## config.mk

```make
export PLATFORM = ihp-sg13g2
export DESIGN_NAME = pico_bus_arbiter
export DESIGN_NICKNAME = d
export VERILOG_FILES = /design/src/rtl/pico_bus_pkg.sv /design/src/rtl/pico_rr_pick.sv /design/src/rtl/pico_bus_arbiter.sv
export SDC_FILE = /design/constraint.sdc
export NUM_CORES = 1
export LEC_CHECK = 0
export BUFFER_PORTS_ARGS = -buffer_cell sg13g2_buf_4
export CAP_MARGIN = 20
export CORE_ASPECT_RATIO = 0.75
export CORE_MARGIN = 24
export CORE_UTILIZATION = 36
export CTS_CLUSTER_SIZE = 4
export DETAILED_ROUTE_END_ITERATION = 6
export PLACE_DENSITY = 0.84
export REMOVE_ABC_BUFFERS = 1
export SLEW_MARGIN = 30
export SYNTH_ARGS = -nofsm -noshare
export SYNTH_HDL_FRONTEND = slang
export SYNTH_SLANG_ARGS = --single-unit
```

## constraint.sdc

```tcl
create_clock -name clk -period 1.6 [get_ports clk]
set_clock_uncertainty 0.2 [all_clocks]
set_input_delay 0.32 -clock clk [delete_from_list [all_inputs] [get_ports clk]]
set_output_delay 0.32 -clock clk [all_outputs]
set_load 0.02 [all_outputs]
```

## src/rtl/pico_bus_pkg.sv

```systemverilog
// Shared types and constants for the pico bus arbiter.
package pico_bus_pkg;
   typedef enum logic {IDLE = 1'b0, BUSY = 1'b1} arb_state_e;

   localparam int PICO_DW = 32;
   localparam int PICO_SW = 4;
   localparam logic [PICO_DW-1:0] PICO_ERR_DATA = 32'hDEAD_BEEF;
endpackage

```

## src/rtl/pico_rr_pick.sv

```systemverilog
// Round-robin picker: first requester at or after ptr, searching upward with wrap.
module pico_rr_pick #(
   parameter int NM = 2,
   parameter int PW = (NM > 1) ? $clog2(NM) : 1
) (
   input  logic [NM-1:0] req,
   input  logic [PW-1:0] ptr,
   output logic [NM-1:0] gnt,
   output logic          any_req
);
   logic [NM-1:0]   rot;
   logic [NM-1:0]   pick;
   logic [2*NM-1:0] dbl_req;
   logic [2*NM-1:0] dbl_pick;

   // Rotate so ptr sits at bit 0, take the lowest set bit, rotate back.
   always_comb begin
      dbl_req  = {req, req} >> ptr;
      rot      = dbl_req[NM-1:0];
      pick     = '0;
      for (int i = NM - 1; i >= 0; i--) begin
         if (rot[i]) begin
            pick    = '0;
            pick[i] = 1'b1;
         end
      end
      dbl_pick = {pick, pick} << ptr;
      gnt      = dbl_pick[2*NM-1:NM];
      any_req  = |req;
   end
endmodule

```

## src/rtl/pico_bus_arbiter.sv

```systemverilog
// Round-robin arbiter sharing one pico slave port among NM masters,
// one transaction at a time, with a hung-slave response timeout.
module pico_bus_arbiter
   import pico_bus_pkg::*;
#(
   parameter int                 NM       = 2,
   parameter int                 AW       = 8,
   parameter int                 TIMEOUT  = 16,
   parameter logic [PICO_DW-1:0] ERR_DATA = PICO_ERR_DATA
) (
   input  logic                  clk,
   input  logic                  rst,
   input  logic [NM-1:0]         m_valid,
   input  logic [NM*AW-1:0]      m_addr,
   input  logic [NM*PICO_DW-1:0] m_wdata,
   input  logic [NM*PICO_SW-1:0] m_wstrb,
   output logic [NM-1:0]         m_ready,
   output logic [PICO_DW-1:0]    m_rdata,
   output logic                  s_valid,
   output logic [AW-1:0]         s_addr,
   output logic [PICO_DW-1:0]    s_wdata,
   output logic [PICO_SW-1:0]    s_wstrb,
   input  logic                  s_ready,
   input  logic [PICO_DW-1:0]    s_rdata,
   output logic [NM-1:0]         grant,
   output logic                  timeout_err
);
   localparam int PW = (NM > 1) ? $clog2(NM) : 1;
   localparam int TW = (TIMEOUT > 0) ? $clog2(TIMEOUT + 1) : 1;

   arb_state_e    state, state_nx;
   logic [NM-1:0] grant_q, grant_nx, pick;
   logic [PW-1:0] rr_ptr, rr_ptr_nx, g_idx, g_next;
   logic [TW-1:0] timer, timer_nx;
   logic          any_req, busy, aborted, done_ok, to_hit, finish;

   pico_rr_pick #(.NM(NM), .PW(PW)) u_pick (
      .req     (m_valid),
      .ptr     (rr_ptr),
      .gnt     (pick),
      .any_req (any_req)
   );

   always_ff @(posedge clk or posedge rst) begin
      if (rst) begin
         state   <= IDLE;
         grant_q <= '0;
         rr_ptr  <= '0;
         timer   <= '0;
      end else begin
         state   <= state_nx;
         grant_q <= grant_nx;
         rr_ptr  <= rr_ptr_nx;
         timer   <= timer_nx;
      end
   end

   always_comb begin
      g_idx = '0;
      for (int i = 0; i < NM; i++)
         if (grant_q[i]) g_idx = PW'(i);
      g_next = (g_idx == PW'(NM - 1)) ? '0 : g_idx + PW'(1);
   end

   // An abort (owner drops valid) outranks a late s_ready; s_ready outranks expiry.
   assign busy    = (state == BUSY);
   assign aborted = busy && !(|(grant_q & m_valid));
   assign done_ok = busy && !aborted && s_ready;
   assign to_hit  = busy && !aborted && !s_ready && (TIMEOUT > 0) &&
                    (timer == TW'(TIMEOUT - 1));
   assign finish  = done_ok || to_hit || aborted;

   always_comb begin
      state_nx  = state;
      grant_nx  = grant_q;
      rr_ptr_nx = rr_ptr;
      timer_nx  = timer;
      case (state)
         IDLE: begin
            if (any_req) begin
               state_nx = BUSY;
               grant_nx = pick;
               timer_nx = '0;
            end
         end
         BUSY: begin
            if (finish) begin
               state_nx  = IDLE;
               grant_nx  = '0;
               rr_ptr_nx = g_next;
            end else if (TIMEOUT > 0) begin
               timer_nx = timer + TW'(1);
            end
         end
         default: state_nx = IDLE;
      endcase
   end

   // grant_q is zero in IDLE, so the AND-OR mux drives zeros there.
   always_comb begin
      s_valid     = busy;
      grant       = grant_q;
      s_addr      = '0;
      s_wdata     = '0;
      s_wstrb     = '0;
      for (int i = 0; i < NM; i++) begin
         if (grant_q[i]) begin
            s_addr  |= m_addr[i*AW +: AW];
            s_wdata |= m_wdata[i*PICO_DW +: PICO_DW];
            s_wstrb |= m_wstrb[i*PICO_SW +: PICO_SW];
         end
      end
      m_ready     = (done_ok || to_hit) ? grant_q : '0;
      m_rdata     = done_ok ? s_rdata : (to_hit ? ERR_DATA : '0);
      timeout_err = to_hit;
   end
endmodule

```

## ihp-sg13g2_excerpts/config.mk

```make
# Excerpt of ihp-sg13g2/config.mk
# A value set with ?= is a default, which the design's own settings replace.
export DONT_USE_CELLS += \
sg13g2_lgcp_1 \
sg13g2_sighold \
sg13g2_slgcp_1 \
sg13g2_dfrbp_2
export IO_PLACER_V ?= Metal2
export IO_PLACER_H ?= Metal3
export MIN_ROUTING_LAYER    ?= Metal2
export MAX_ROUTING_LAYER    ?= Metal5
```

## ihp-sg13g2_excerpts/tech.lef

```lef
# Excerpt of ihp-sg13g2/lef/sg13g2_tech.lef
LAYER Metal1
  TYPE ROUTING ;
  DIRECTION HORIZONTAL ;
  PITCH 0.42 ;
  WIDTH 0.16 ;
END Metal1
LAYER Metal2
  TYPE ROUTING ;
  DIRECTION VERTICAL ;
  PITCH 0.48 ;
  WIDTH 0.20 ;
END Metal2
LAYER Metal3
  TYPE ROUTING ;
  DIRECTION HORIZONTAL ;
  PITCH 0.42 ;
  WIDTH 0.20 ;
END Metal3
LAYER Metal4
  TYPE ROUTING ;
  DIRECTION VERTICAL ;
  PITCH 0.48 ;
  WIDTH 0.20 ;
END Metal4
LAYER Metal5
  TYPE ROUTING ;
  DIRECTION HORIZONTAL ;
  PITCH 0.42 ;
  WIDTH 0.20 ;
END Metal5
# Excerpt of ihp-sg13g2/lef/sg13g2_stdcell.lef
SITE CoreSite
  CLASS CORE ;
  SIZE 0.48 BY 3.78 ;
END CoreSite
```

## ihp-sg13g2_excerpts/setRC.tcl

```tcl
# Excerpt of ihp-sg13g2/setRC.tcl
# kohm/um and pF/um, for estimates until the routed wires are extracted.
set_layer_rc -layer Metal2 -resistance 2.53519E-03 -capacitance 1.69121E-04
set_layer_rc -layer Metal3 -resistance 1.54329E-03 -capacitance 1.82832E-04
set_layer_rc -layer Metal4 -resistance 6.31424E-04 -capacitance 1.66454E-04
set_layer_rc -layer Metal5 -resistance 6.84051E-04 -capacitance 8.57431E-05
set_wire_rc -signal -resistance 2.07259E-03 -capacitance 1.73072E-04
set_wire_rc -clock -resistance 2.48603E-03 -capacitance 1.44812E-04
```

## ihp-sg13g2_excerpts/cells.lib

```liberty
/* Parts of the Liberty data used for synthesis and timing (excerpt, values as in the source).
   Cells: for some kinds of gate, the type with the most instances after synthesis of run 1. Some
   cells of the worst setup path after synthesis of run 1 are included. Some of that path's arcs
   have their delay table, in full. Everything else is left out. */
/* ihp-sg13g2/lib/sg13g2_stdcell_typ_1p20V_25C.lib */
library (sg13g2_stdcell_typ_1p20V_25C) {
  delay_model : table_lookup;
  capacitive_load_unit (1,pf);
  leakage_power_unit : "1pW";
  time_unit : "1ns";
  voltage_unit : "1V";
  nom_temperature : 25;
  nom_voltage : 1.2;
  operating_conditions (sg13g2_stdcell_typ_1p20V_25C) {
    process : 1;
    temperature : 25;
    voltage : 1.2;
  }
  lu_table_template (TIMING_DELAY_7x7ds1) {
    variable_1 : input_net_transition;
    variable_2 : total_output_net_capacitance;
  }
  cell (sg13g2_a21oi_2) {
    area : 14.5152;
    pin (Y) {
      direction : "output";
      function : "!((A1*A2)+B1)";
      timing () {
        related_pin : "A1";
        timing_sense : negative_unate;
        timing_type : combinational;
        cell_rise (TIMING_DELAY_7x7ds1) {
          index_1 ("0.0186, 0.0966, 0.174, 0.3294, 0.6408, 1.263, 2.5074");
          index_2 ("0.001, 0.0468, 0.078, 0.1296, 0.216, 0.36, 0.6");
          values ( \
            "0.0426892, 0.17852, 0.269002, 0.418546, 0.668609, 1.08553, 1.78121", \
            "0.0672979, 0.210893, 0.301835, 0.45173, 0.702437, 1.11971, 1.81559", \
            "0.0802396, 0.238021, 0.330107, 0.480263, 0.7311, 1.14825, 1.84389", \
            "0.0951889, 0.285704, 0.384, 0.537452, 0.789222, 1.20678, 1.90207", \
            "0.110399, 0.361723, 0.476112, 0.64425, 0.905577, 1.32634, 2.02224", \
            "0.124845, 0.46811, 0.612654, 0.813549, 1.10723, 1.55231, 2.25791", \
            "0.1438, 0.608124, 0.804323, 1.06648, 1.4228, 1.93615, 2.69882" \
          );
        }
      }
    }
    pin (A1) {
      direction : "input";
      capacitance : 0.00581304;
      rise_capacitance : 0.00575811;
      fall_capacitance : 0.00586796;
    }
    pin (A2) {
      direction : "input";
      capacitance : 0.00608028;
      rise_capacitance : 0.00617136;
      fall_capacitance : 0.0059892;
    }
    pin (B1) {
      direction : "input";
      capacitance : 0.00564011;
      rise_capacitance : 0.00578165;
      fall_capacitance : 0.00549856;
    }
  }
  cell (sg13g2_a22oi_1) {
    area : 10.8486;
    cell_leakage_power : 138.865;
    pin (Y) {
      direction : "output";
      function : "!((A1*A2)+(B1*B2))";
    }
    pin (A1) {
      direction : "input";
      capacitance : 0.00310361;
      rise_capacitance : 0.00308057;
      fall_capacitance : 0.00312665;
    }
    pin (A2) {
      direction : "input";
      capacitance : 0.00309569;
      rise_capacitance : 0.00314706;
      fall_capacitance : 0.00304433;
    }
    pin (B1) {
      direction : "input";
      capacitance : 0.00303787;
      rise_capacitance : 0.00317505;
      fall_capacitance : 0.0029007;
    }
    pin (B2) {
      direction : "input";
      capacitance : 0.00301539;
      rise_capacitance : 0.00307879;
      fall_capacitance : 0.002952;
    }
  }
  cell (sg13g2_buf_4) {
    area : 14.5152;
    pin (X) {
      direction : "output";
      function : "A";
      timing () {
        related_pin : "A";
        timing_sense : positive_unate;
        timing_type : combinational;
        cell_fall (TIMING_DELAY_7x7ds1) {
          index_1 ("0.0186, 0.0966, 0.174, 0.3294, 0.6408, 1.263, 2.5074");
          index_2 ("0.001, 0.0936, 0.156, 0.2592, 0.432, 0.72, 1.2");
          values ( \
            "0.0624446, 0.126646, 0.162059, 0.219971, 0.3164, 0.47678, 0.744084", \
            "0.0998451, 0.165055, 0.200625, 0.258456, 0.354944, 0.515315, 0.782426", \
            "0.124525, 0.191821, 0.227359, 0.285247, 0.381483, 0.541902, 0.809068", \
            "0.159644, 0.231784, 0.267445, 0.325087, 0.421314, 0.581694, 0.848629", \
            "0.206049, 0.287523, 0.324136, 0.381138, 0.476863, 0.636349, 0.903047", \
            "0.260422, 0.356317, 0.393672, 0.451581, 0.546171, 0.704788, 0.970741", \
            "0.316414, 0.433542, 0.476436, 0.536923, 0.632485, 0.792146, 1.05667" \
          );
        }
      }
    }
    pin (A) {
      direction : "input";
      capacitance : 0.00370215;
      rise_capacitance : 0.0038592;
      fall_capacitance : 0.00354511;
    }
  }
  cell (sg13g2_inv_1) {
    area : 5.4432;
    cell_leakage_power : 63.0032;
    pin (Y) {
      direction : "output";
      function : "!(A)";
    }
    pin (A) {
      direction : "input";
      capacitance : 0.00286745;
      rise_capacitance : 0.0029192;
      fall_capacitance : 0.00281571;
    }
  }
  cell (sg13g2_nand2_1) {
    area : 7.2576;
    cell_leakage_power : 81.2456;
    pin (Y) {
      direction : "output";
      function : "!(A*B)";
    }
    pin (A) {
      direction : "input";
      capacitance : 0.00288593;
      rise_capacitance : 0.00292764;
      fall_capacitance : 0.00284422;
    }
    pin (B) {
      direction : "input";
      capacitance : 0.00297812;
      rise_capacitance : 0.00309603;
      fall_capacitance : 0.0028602;
    }
  }
  cell (sg13g2_nand4_1) {
    area : 10.8864;
    pin (Y) {
      direction : "output";
      function : "!(A*B*C*D)";
      timing () {
        related_pin : "D";
        timing_sense : negative_unate;
        timing_type : combinational;
        cell_fall (TIMING_DELAY_7x7ds1) {
          index_1 ("0.0186, 0.0966, 0.174, 0.3294, 0.6408, 1.263, 2.5074");
          index_2 ("0.001, 0.0234, 0.039, 0.0648, 0.108, 0.18, 0.3");
          values ( \
            "0.0829563, 0.26089, 0.383439, 0.585524, 0.924268, 1.4886, 2.429", \
            "0.108794, 0.289985, 0.412895, 0.615797, 0.954387, 1.51909, 2.45905", \
            "0.1265, 0.313436, 0.436884, 0.639755, 0.978807, 1.54337, 2.48389", \
            "0.15249, 0.354015, 0.480567, 0.684932, 1.02435, 1.58912, 2.53059", \
            "0.187634, 0.422377, 0.557601, 0.77073, 1.11463, 1.68012, 2.62139", \
            "0.228723, 0.531543, 0.685669, 0.918641, 1.28188, 1.86062, 2.80524", \
            "0.284925, 0.693449, 0.885356, 1.15815, 1.56272, 2.18255, 3.1595" \
          );
        }
      }
    }
    pin (A) {
      direction : "input";
      capacitance : 0.00287103;
      rise_capacitance : 0.00290247;
      fall_capacitance : 0.00283958;
    }
    pin (B) {
      direction : "input";
      capacitance : 0.00301034;
      rise_capacitance : 0.00310698;
      fall_capacitance : 0.00291369;
    }
    pin (C) {
      direction : "input";
      capacitance : 0.00302907;
      rise_capacitance : 0.00313842;
      fall_capacitance : 0.00291972;
    }
    pin (D) {
      direction : "input";
      capacitance : 0.00299934;
      rise_capacitance : 0.00312127;
      fall_capacitance : 0.00287742;
    }
  }
}
```

The excerpt's cells in the synthesized netlist of run 1 --
Instances and area:
- inv_1 | count 51, total area 277.6 µm²
- a22oi_1 | count 47, total area 509.9 µm²
- nand2_1 | count 29, total area 210.5 µm²
- a21oi_2 | count 19, total area 275.8 µm²
- buf_4 | count 2, total area 29.0 µm²
- nand4_1 | count 2, total area 21.8 µm²
- types not in the excerpt (20) | count 81, total area 1246.5 µm²
- all cells | count 231, total area 2571.0 µm²

Worst setup path after synthesis of run 1, arc by arc --
No wires, ideal clock.
Start of the path: path kind flip-flop to output port, launch clock arrival 0.0000 ns
Arc by arc:
- dfrbpq_1 | arc CLK to Q, edges rise to rise, input transition 0.0000 ns, output load 0.0176 pF, arc delay 0.1956 ns
- nand4_1 | arc D to Y, edges rise to fall, input transition 0.0808 ns, output load 0.0051 pF, arc delay 0.1366 ns
- or2_1 | arc B to X, edges fall to fall, input transition 0.0998 ns, output load 0.0036 pF, arc delay 0.1264 ns
- buf_4 | arc A to X, edges fall to fall, input transition 0.0311 ns, output load 0.0221 pF, arc delay 0.0831 ns
- nand2b_2 | arc A_N to Y, edges fall to fall, input transition 0.0321 ns, output load 0.0084 pF, arc delay 0.1077 ns
- buf_8 | arc A to X, edges fall to fall, input transition 0.0466 ns, output load 0.0487 pF, arc delay 0.0933 ns
- buf_16 | arc A to X, edges fall to fall, input transition 0.0344 ns, output load 0.0587 pF, arc delay 0.0809 ns
- a21oi_2 | arc A1 to Y, edges fall to rise, input transition 0.0274 ns, output load 0.0200 pF, arc delay 0.1022 ns
End of the path: arrival 0.9258 ns, required time 1.0800 ns, slack 0.1542 ns

==> results.py, run 1 <==
metrics = {
    "global_routing": {
        "grt_max_degree": 9,
        "busiest_layer": "Metal2",
        "overflow": 0,
        "grt_pass1_wl_mm": 21.1,
        "grt_use_metal2_pct": 26.5,
        "grt_pass1_vias": 2428,
        "antenna_found_initial": 0,
        "grtUsagemetal4_pct": 0.214,
        "grt.metal3_usage_pct": 19.9,
        "grt.total_usage_pct": 11.4,
    },
    "cts": {
        "cts_tree": "built",
        "insertion_delay_ns": 0.17,
        "cts_made_buffers": 3,
        "htree_levels": 1,
        "clkTransAtPathRegs_ns": 0.05,
        "cts_sinks": 9,
        "root_buffer": "buf_4",
        "cts_max_path_buffers": 2,
    },
    "yosys": {
        "synth_comb_area_leader": "compound AO/OA/AOI/OAI gates",
        "synth_mux_area_share_pct": 0.706,
        "yosys.area_share.xor_xnor_pct": 0,
        "syn_area_um2": 2570,
        "syn_inst": 231,
        "yosysWarnings": 1,
        "synthSimpleGateAreaFrac_pct": 20.1,
        "seq_area_frac_synth_pct": 17.1,
        "synth_top_area_share_pct": 19.8,
        "synth_compound_area_share_pct": 38.0,
        "synth_area_leaders": "a22oi_1 (20%), dfrbpq_1 (17%), inv_1 (11%)",
        "ys_types": 26,
        "ys_ff_latch": 9,
        "synth_top_area_cell": "a22oi_1",
        "synth_ff_type": "dfrbpq_1",
        "syn_avg_cell_area_um2": 11.1,
    },
    "sta": {
        "clock.fmax_ghz": 0.581,
        "finalSetupTns_ns": -2.31,
        "worstMarginPinSlew_ns": 0.217,
        "min_period_ns": 1.72,
        "post-route-period-util_pct": 108,
        "slew_headroom_pct": 91.3,
        "hold_viol_final": 0,
        "fanout_violations": 0,
        "holdWs_ns": 0.120,
        "maxSlewViolCount": 0,
        "layout_setup_ws_ns": -0.121,
        "finalSetupViolCount": 27,
        "rsz0062_at_grt": "true",
    },
    "power": {
        "ir_drop_mv": 7.96,
        "p_per_area_nw_per_um2": 410,
        "leakage_nw": 132,
    },
    "routing": {
        "firstDrtPassIters": 4,
        "ant_nets": 0,
        "drt_iter0_drc": 163,
        "wire_per_inst_um": 36.0,
        "wirelength_mm": 16.8,
        "viasPerCell": 5.80,
        "route.detailed.drc": 0,
        "num_vias": 2704,
    },
    "place": {
        "gp_congestion": 0.699,
        "portBuffers": 206,
        "dp_hpwl_mm": 13.5,
    },
    "floorplanning": {
        "start_util_pct": 38.8,
        "ios": 207,
        "dieWidth_um": 146,
        "die_y_um": 121,
        "taps": 0,
        "die_area_um2": 17700,
        "row_count": 18,
        "coreArea_um2": 6630,
    },
    "worst_setup_path": {
        "crit_chain": "nand4_1 -> or2_1 -> nand2b_2 -> buf_8 -> buf_8 -> a21oi_1 -> buf_4",
        "critPathMaxFanout": 5,
        "cpPeakStageDelay_ns": 0.20,
        "crit_path_frequent_cell": "buf_8",
        "path_buf_inv": 3,
        "path_class": "reg2out",
        "cp_data_required_time_ns": 1.08,
        "crit_path_top_delay_cell": "dfrbpq_2",
        "worstSetupStartpointType": "flip-flop",
        "crit_path_end_kind": "output pin",
        "cp_data_arrival_time_ns": 1.20,
        "crit_family": "simple AND/OR/NAND/NOR gates",
    },
    "run": {
        "drv_cap": 0,
    },
    "finish": {
        "diodes": 0,
        "fin_util_pct": 92.0,
        "final_nets": 592,
        "drive_above_1_share_pct": 54.5,
        "syn2layout_area_growth_pct": 137,
        "layout_common_cells": "buf_4 (176), inv_1 (52), a22oi_1 (47)",
        "layout_commonest_cell": "buf_4",
    },
    "outcome": {
        "violations": "negative setup slack",
        "status": "finished, violations left",
    },
    "min_path": {
        "hp-class": "reg2reg",
    },
}
state kept, by name, indices dropped and copies added (netlist names):
| name | flops |
|---|---|
| rr_ptr | 1 |
| grant | 2 |
| s_valid | 1 |
| timer | 5 |
cell usage after synthesis (all sizes together), types with 2 or more instances:
cell type and instances:
inv 51, a21oi 30, a22oi 47, nor2 4, nand4 2, nand2b 2, dfrbpq 9, o21ai 7
and2 15, nor3 4, buf 23, nand2 29, nand3 2
layer usage:
metal / part of all wire [%] / wire length, µm
Metal2: 44 / 7390
Metal3: 49 / 8220
Metal4: 6.9 / 1150
Metal5: 0.042 / 7
area by class of cell:
cell class	instances	area, µm²
inverter	51	278
clock buffer	3	43.5
multi-input combinational	148	1540
fill	168	530
sequential	9	448
timing repair buffer	254	3780
clock inverter	1	5.44
power breakdown:
| part | switching [mW] | total (mW) | internal (mW) |
|---|---|---|---|
| sequential | 0.0327 | 0.418 | 0.385 |
| combinational | 1.05 | 1.95 | 0.907 |
| clock | 0.0577 | 0.128 | 0.0707 |
| total | 1.14 | 2.50 | 1.36 |
per-stage QoR:
step | instance area (µm²) | std cells | total power [mW] | worst slack, ns
2_1_floorplan | 2230 | 208 | 1.18 | -0.860
3_3_place_gp | 5520 | 452 | 2.18 | 0.0482
3_5_place_dp | 5520 | 452 | 2.22 | 0.00972
4_1_cts | 5880 | 461 | 2.40 | -0.0197
5_1_grt | 6100 | 466 | 2.63 | -0.163
6_report | 6100 | 466 | 2.50 | -0.121
final timing paths:
kind / from / slack (ns) / depth (start not counted) / end
max in group asynchronous: rst / 0.72 / 3 / rr_ptr
worst min-delay path: timer[4] / 0.12 / 1 / timer[4]
worst min register to register: timer[4] / 0.12 / 1 / timer[4]
worst max-delay path: timer[3] / -0.12 / 7 / m_rdata[28]
min in group asynchronous: rst / 0.22 / 2 / s_valid
worst max register to register: grant[1] / 0.30 / 6 / rr_ptr
worst reg2reg max path, stage delays in order, from the launching register on:
cell      delay (ns)
dfrbpq_2        0.20
a22oi_1         0.09
buf_1           0.10
nor2_1          0.18
buf_1           0.18
a21oi_1         0.10
mux2_1          0.14
cells by family after synthesis:
logic type	after synthesis
mux	1
flops	9
simple gates	61
buf+inv	74
compound gates	86
what timing repair did:
action	in CTS	in global routing
hold buffers	0	0
endpoints found under the hold margin	0	0
gates resized for setup	34	28
setup endpoints to repair	29	43
setup buffers	5	6
pin swaps	3	16
Power figures use the tool's default switching activity.
==> run 2: changes to the inputs <==
--- a/config.mk
+++ b/config.mk
@@ -5,14 +5,15 @@
 export SDC_FILE = /design/constraint.sdc
 export NUM_CORES = 1
 export LEC_CHECK = 0
+export ABC_AREA = 1
 export BUFFER_PORTS_ARGS = -buffer_cell sg13g2_buf_4
 export CAP_MARGIN = 20
 export CORE_ASPECT_RATIO = 0.75
-export CORE_MARGIN = 24
-export CORE_UTILIZATION = 36
+export CORE_MARGIN = 22
+export CORE_UTILIZATION = 35
 export CTS_CLUSTER_SIZE = 4
 export DETAILED_ROUTE_END_ITERATION = 6
-export PLACE_DENSITY = 0.84
+export PLACE_DENSITY = 0.83
 export REMOVE_ABC_BUFFERS = 1
 export SLEW_MARGIN = 30
 export SYNTH_ARGS = -nofsm -noshare
==> results.py, run 2 <==
metrics = {
    "routing": {
        "wirelength_mm": 14.1,
        "ant_nets": 0,
        "drt_iter0_drc": 175,
        "route.detailed.drc": 0,
        "firstDrtPassIters": 4,
        "wire_per_inst_um": 28.7,
        "num_vias": 2460,
        "viasPerCell": 5.00,
    },
    "sta": {
        "post-route-period-util_pct": 105,
        "hold_viol_final": 0,
        "layout_setup_ws_ns": -0.0854,
        "holdWs_ns": 0.119,
        "slew_headroom_pct": 90.4,
        "min_period_ns": 1.69,
        "finalSetupViolCount": 26,
        "fanout_violations": 0,
        "maxSlewViolCount": 0,
        "worstMarginPinSlew_ns": 0.241,
        "rsz0062_at_grt": "true",
        "clock.fmax_ghz": 0.593,
    },
    "place": {
        "dp_hpwl_mm": 11.9,
        "gp_congestion": 0.639,
        "portBuffers": 206,
    },
    "power": {
        "pwr-share-clk_pct": 5.2,
        "seqPwrFrac_pct": 19.3,
        "p_comb_share_pct": 75.5,
        "p_switching_mw": 1.05,
        "p_sw_share_pct": 43.2,
        "ir_drop_mv": 5.81,
        "internal_power_mw": 1.38,
        "p_per_area_nw_per_um2": 404,
        "power_mw": 2.44,
        "leakage_nw": 140,
    },
    "yosys": {
        "seq_area_frac_synth_pct": 17.8,
        "synth_top_area_cell": "nand2_1",
        "syn_inst": 254,
        "syn_avg_cell_area_um2": 9.73,
        "yosysMostFrequentCell": "nand2_1",
        "synthTopCellsByCount": "nand2_1 (63), inv_1 (54), o21ai_1 (45), a21o_1 (26), buf_1 (11)",
        "syn_area_um2": 2470,
        "synth_top_area_share_pct": 18.5,
        "synth_area_leaders": "nand2_1 (19%), dfrbpq_1 (18%), o21ai_1 (17%)",
        "ys_ff_latch": 9,
        "ys_types": 21,
        "synth_ff_type": "dfrbpq_1",
        "yosysWarnings": 1,
    },
    "finish": {
        "layout_commonest_cell": "buf_4",
        "multiInputGateArea_um2": 1600,
        "top_register": "timer",
        "drive_above_1_share_pct": 50.4,
        "diodes": 0,
        "largest_reg_flops": 5,
        "syn2layout_area_growth_pct": 144,
        "fin_util_pct": 87.0,
        "seq_area_um2": 452,
        "final_nets": 618,
        "layout_common_cells": "buf_4 (186), nand2_1 (62), inv_1 (55)",
        "final.fill_count": 259,
    },
    "cts": {
        "cts_sinks": 9,
        "insertion_delay_ns": 0.17,
        "root_buffer": "buf_4",
        "clkTransAtPathRegs_ns": 0.04,
        "cts_max_path_buffers": 2,
        "holdBufCountCts": 0,
        "cts_tree": "built",
        "htree_levels": 1,
        "cts_made_buffers": 3,
    },
    "floorplanning": {
        "ios": 207,
        "coreArea_um2": 6930,
        "die_y_um": 117,
        "die_area_um2": 16500,
        "row_count": 19,
        "dieWidth_um": 141,
        "start_util_pct": 35.7,
        "taps": 0,
    },
    "run": {
        "drv_cap": 0,
    },
    "global_routing": {
        "overflow": 0,
        "grt_max_degree": 9,
        "grt.total_usage_pct": 11.0,
        "grt_pass1_wl_mm": 19.5,
        "grt_pass1_vias": 2425,
        "antenna_found_initial": 0,
    },
    "worst_setup_path": {
        "path_class": "reg2out",
        "cp_data_required_time_ns": 1.08,
        "crit_family": "simple AND/OR/NAND/NOR gates",
        "worstSetupStartpointType": "flip-flop",
        "path_buf_inv": 2,
        "crit_path_top_delay_cell": "dfrbpq_2",
        "cp_data_arrival_time_ns": 1.17,
        "critPathMaxFanout": 6,
        "crit_chain": "nand3_1 -> nor3_2 -> nand2_2 -> nor2_2 -> buf_2 -> a21o_1 -> buf_8",
        "crit_path_end_kind": "output pin",
        "cpPeakStageDelay_ns": 0.20,
    },
    "outcome": {
        "status": "finished, violations left",
        "violations": "negative setup slack",
    },
    "min_path": {
        "hp-class": "reg2reg",
    },
}
-- run 2: cell count changes after synthesis, moves of 4 or more --
cell     delta
a22oi_1    -47
nand3_1     +7
and2_1     -15
o21ai_1    +38
nand2_1    +34
a21oi_2    -18
nor2_1      +4
a21o_1     +25
nor2b_1     +9
a21oi_1     -7
-- run 2: worst register-to-register path, stage by stage, from the launching register on --
cell and delay (ns):
dfrbpq_2 0.20, buf_1 0.10, nor2b_2 0.14, nand3_1 0.17, nor2_2 0.12, buf_1 0.11, nor3_2 0.08, nand3_1 0.05
nand2_1 0.06
-- run 2: power by group through the flow --
| stage | clock (mW) | sequential [mW] | combinational (mW) |
|---|---|---|---|
| global route | 0.136 | 0.479 | 1.95 |
| global placement | 0 | 0.465 | 1.68 |
| detailed placement | 0 | 0.467 | 1.71 |
| CTS | 0.122 | 0.467 | 1.81 |
| finish | 0.126 | 0.471 | 1.84 |
| floorplan | 0 | 0.510 | 0.688 |
-- run 2: layer usage --
layer	track usage [%]	wire (µm)
Metal4	0	405
Metal5	0	0
Metal3	16.8	6040
Metal2	28.3	7670
-- run 2: through the flow --
| stage | area [µm²] | worst slack [ns] | setup TNS, ns | instances |
|---|---|---|---|---|
| global route | 6030 | -0.147 | -3.14 | 492 |
| finish | 6030 | -0.0854 | -1.49 | 492 |
| global placement | 5590 | -0.0155 | -0.188 | 478 |
| CTS | 5980 | -0.0768 | -1.42 | 489 |
| detailed placement | 5590 | -0.0573 | -0.849 | 478 |
| floorplan | 2330 | -0.367 | -10.28 | 239 |
-- run 2: logic make-up (layout without fill, tap and decap cells) --
logic type / Yosys count / after routing / share of synthesized area [%]
buf+inv: 71 / 309 / 18.5
compound gates: 76 / 76 / 31.9
flops: 9 / 9 / 17.8
simple gates: 98 / 98 / 31.7
-- run 2: timing repair --
action                                  in CTS  in global routing
pin swaps                                    4                  6
setup buffers                                7                  3
endpoints found under the setup margin      44                 58
gates resized for setup                     44                  9
-- run 2: final timing paths --
check | slack [ns] | from | endpoint | depth (start not counted)
max reg2reg | 0.25 | timer[2] | timer[4] | 8
max | -0.09 | timer[2] | m_rdata[25] | 7
min reg2reg | 0.12 | grant[1] | rr_ptr | 1
min | 0.12 | grant[1] | rr_ptr | 1
max in group asynchronous | 0.73 | rst | timer[4] | 3
min in group asynchronous | 0.18 | rst | grant[1] | 2
-- run 2: area by class of cell --
| class | count | area share, % |
|---|---|---|
| clock buffers | 3 | 0.722 |
| clock inverters | 1 | 0.0903 |
| inverters | 56 | 5.17 |
| multi-input cells | 174 | 26.6 |
| flip-flops and latches | 9 | 7.49 |
| repair buffers | 249 | 60.0 |
==> run 3: changes to the inputs <==
--- a/config.mk
+++ b/config.mk
@@ -5,15 +5,14 @@
 export SDC_FILE = /design/constraint.sdc
 export NUM_CORES = 1
 export LEC_CHECK = 0
-export ABC_AREA = 1
 export BUFFER_PORTS_ARGS = -buffer_cell sg13g2_buf_4
 export CAP_MARGIN = 20
 export CORE_ASPECT_RATIO = 0.75
 export CORE_MARGIN = 22
-export CORE_UTILIZATION = 35
+export CORE_UTILIZATION = 36
 export CTS_CLUSTER_SIZE = 4
 export DETAILED_ROUTE_END_ITERATION = 6
-export PLACE_DENSITY = 0.83
+export PLACE_DENSITY = 0.81
 export REMOVE_ABC_BUFFERS = 1
 export SLEW_MARGIN = 30
 export SYNTH_ARGS = -nofsm -noshare
==> results.py, run 3 (same netlist as run 1, synthesis figures left out) <==
metrics = {
    "place": {
        "dp_slack_ns": 0.0238,
        "portBuffers": 206,
        "dp.cells": 452,
        "gp_congestion": 0.681,
        "dp_hpwl_mm": 12.7,
    },
    "sta": {
        "slew_headroom_pct": 90.7,
        "hold_viol_final": 0,
        "layout_setup_ws_ns": -0.114,
        "worstMarginPinSlew_ns": 0.234,
        "min_period_ns": 1.71,
        "post-route-period-util_pct": 107,
        "clock.fmax_ghz": 0.583,
        "finalSetupViolCount": 27,
        "maxSlewViolCount": 0,
        "fanout_violations": 0,
        "rsz0062_at_grt": "true",
    },
    "worst_setup_path": {
        "crit_path_top_delay_cell": "dfrbpq_1",
        "reg2reg_slack_ns": 0.33,
        "startpoint": "timer[0]",
        "crit_chain": "nand4_1 -> or2_1 -> nand2b_2 -> buf_4 -> buf_8 -> a21oi_2 -> buf_8",
        "critPathMaxFanout": 7,
        "crit_path_end": "m_rdata[18]",
        "path_buf_inv": 3,
        "cpPeakStageDelay_ns": 0.19,
        "crit_family": "simple AND/OR/NAND/NOR gates",
        "rr_worst_depth": 6,
        "cp_data_required_time_ns": 1.08,
        "worstSetupStartpointType": "flip-flop",
        "cp.depth": 7,
        "cp_data_arrival_time_ns": 1.19,
        "worstReg2RegEnd": "rr_ptr",
        "crit_path_frequent_cell": "buf_8",
        "reg2reg_from": "timer[0]",
        "path_class": "reg2out",
        "crit_path_end_kind": "output pin",
    },
    "min_path": {
        "hp-class": "reg2reg",
    },
    "finish": {
        "syn2layout_area_growth_pct": 136,
        "fin_cells": 466,
        "drive_above_1_share_pct": 55.2,
        "final_nets": 592,
        "final.fill_count": 263,
        "top_register": "timer",
        "diodes": 0,
        "layout_commonest_cell": "buf_4",
        "largest_reg_flops": 5,
        "layout_common_cells": "buf_4 (178), inv_1 (52), a22oi_1 (47)",
    },
    "routing": {
        "num_vias": 2545,
        "wirelength_mm": 15.1,
        "wire_per_inst_um": 32.4,
        "viasPerCell": 5.46,
        "drt_iter0_drc": 157,
        "route.detailed.drc": 0,
        "firstDrtPassIters": 4,
        "ant_nets": 0,
    },
    "power": {
        "leakage_nw": 143,
        "p_per_area_nw_per_um2": 404,
        "ir_drop_mv": 5.33,
    },
    "cts": {
        "cts_tree": "built",
        "cts_made_buffers": 3,
        "clkTransAtPathRegs_ns": 0.04,
        "htree_levels": 1,
        "cts_max_path_buffers": 2,
        "insertion_delay_ns": 0.17,
        "root_buffer": "buf_4",
        "cts_sinks": 9,
    },
    "global_routing": {
        "antenna_found_initial": 0,
        "grt_max_degree": 9,
        "grt_pass1_wl_mm": 20.6,
        "grt_pass1_vias": 2463,
        "overflow": 0,
        "grt.total_usage_pct": 11.5,
    },
    "floorplanning": {
        "die_y_um": 117,
        "dieWidth_um": 142,
        "taps": 0,
        "die_area_um2": 16600,
        "start_util_pct": 36.8,
        "ios": 207,
        "coreArea_um2": 7000,
        "row_count": 19,
    },
    "outcome": {
        "status": "finished, violations left",
        "violations": "negative setup slack",
    },
    "run": {
        "drv_cap": 0,
    },
}
run 3: layout make-up:
class / count / area (µm²) / share of cell area (%)
repair buffers: 254 / 3760 / 61.8
multi-input cells: 148 / 1550 / 25.4
flip-flops and latches: 9 / 450 / 7.40
inverters: 51 / 278 / 4.56
clock buffers: 3 / 43.5 / 0.716
clock inverters: 1 / 5.44 / 0.0895
run 3: power by group:
part / internal [mW] / switching, mW
combinational: 0.913 / 1.00
clock: 0.0706 / 0.0526
sequential: 0.386 / 0.0330
run 3: how the worst min path moves through the flow:
stage,from,end,slack [ns],cells past startpoint
floorplan,timer[4],timer[4],0.06,1
global placement,timer[4],timer[4],0.08,1
detailed placement,timer[4],timer[4],0.08,1
CTS,timer[4],timer[4],0.09,1
global route,timer[4],timer[4],0.10,1
finish,timer[4],timer[4],0.09,1
run 3: metal layers:
| layer | up-vias | wire length (µm) | global-route usage, % | part of all wire [%] |
|---|---|---|---|---|
| Metal3 | 86 | 7570 | 20.3 | 50 |
| Metal4 | 0 | 414 | 0 | 2.7 |
| Metal2 | 1208 | 7120 | 26.3 | 47 |
| Metal1 | 1251 | - | - | - |
| Metal5 | - | 0 | 0 | 0 |
run 3: repair_timing:
item	in CTS	in global routing
setup endpoints to repair	25	51
hold buffers	0	0
resized for setup	34	28
setup buffers	4	7
pin swaps	1	10
run 3: per-stage QoR:
step | total power [mW] | cell area, µm² | setup TNS (ns) | util (%) | hold WS [ns]
3_3_place_gp | 2.18 | 5520 | 0 | 78.8 | 0.0752
6_report | 2.46 | 6080 | -2.56 | 86.9 | 0.0882
5_1_grt | 2.59 | 6080 | -3.89 | 86.9 | 0.104
2_1_floorplan | 1.18 | 2230 | -26.50 | - | 0.0646
3_5_place_dp | 2.20 | 5520 | 0 | 78.8 | 0.0786
4_1_cts | 2.38 | 5870 | -1.07 | 83.8 | 0.0903
run 3: worst register-to-register path, stage delays in order, from the launching register on:
cell	delay, ns
dfrbpq_1	0.19
nand4_1	0.16
or2_1	0.16
buf_1	0.08
buf_4	0.10
a21oi_1	0.09
mux2_1	0.17
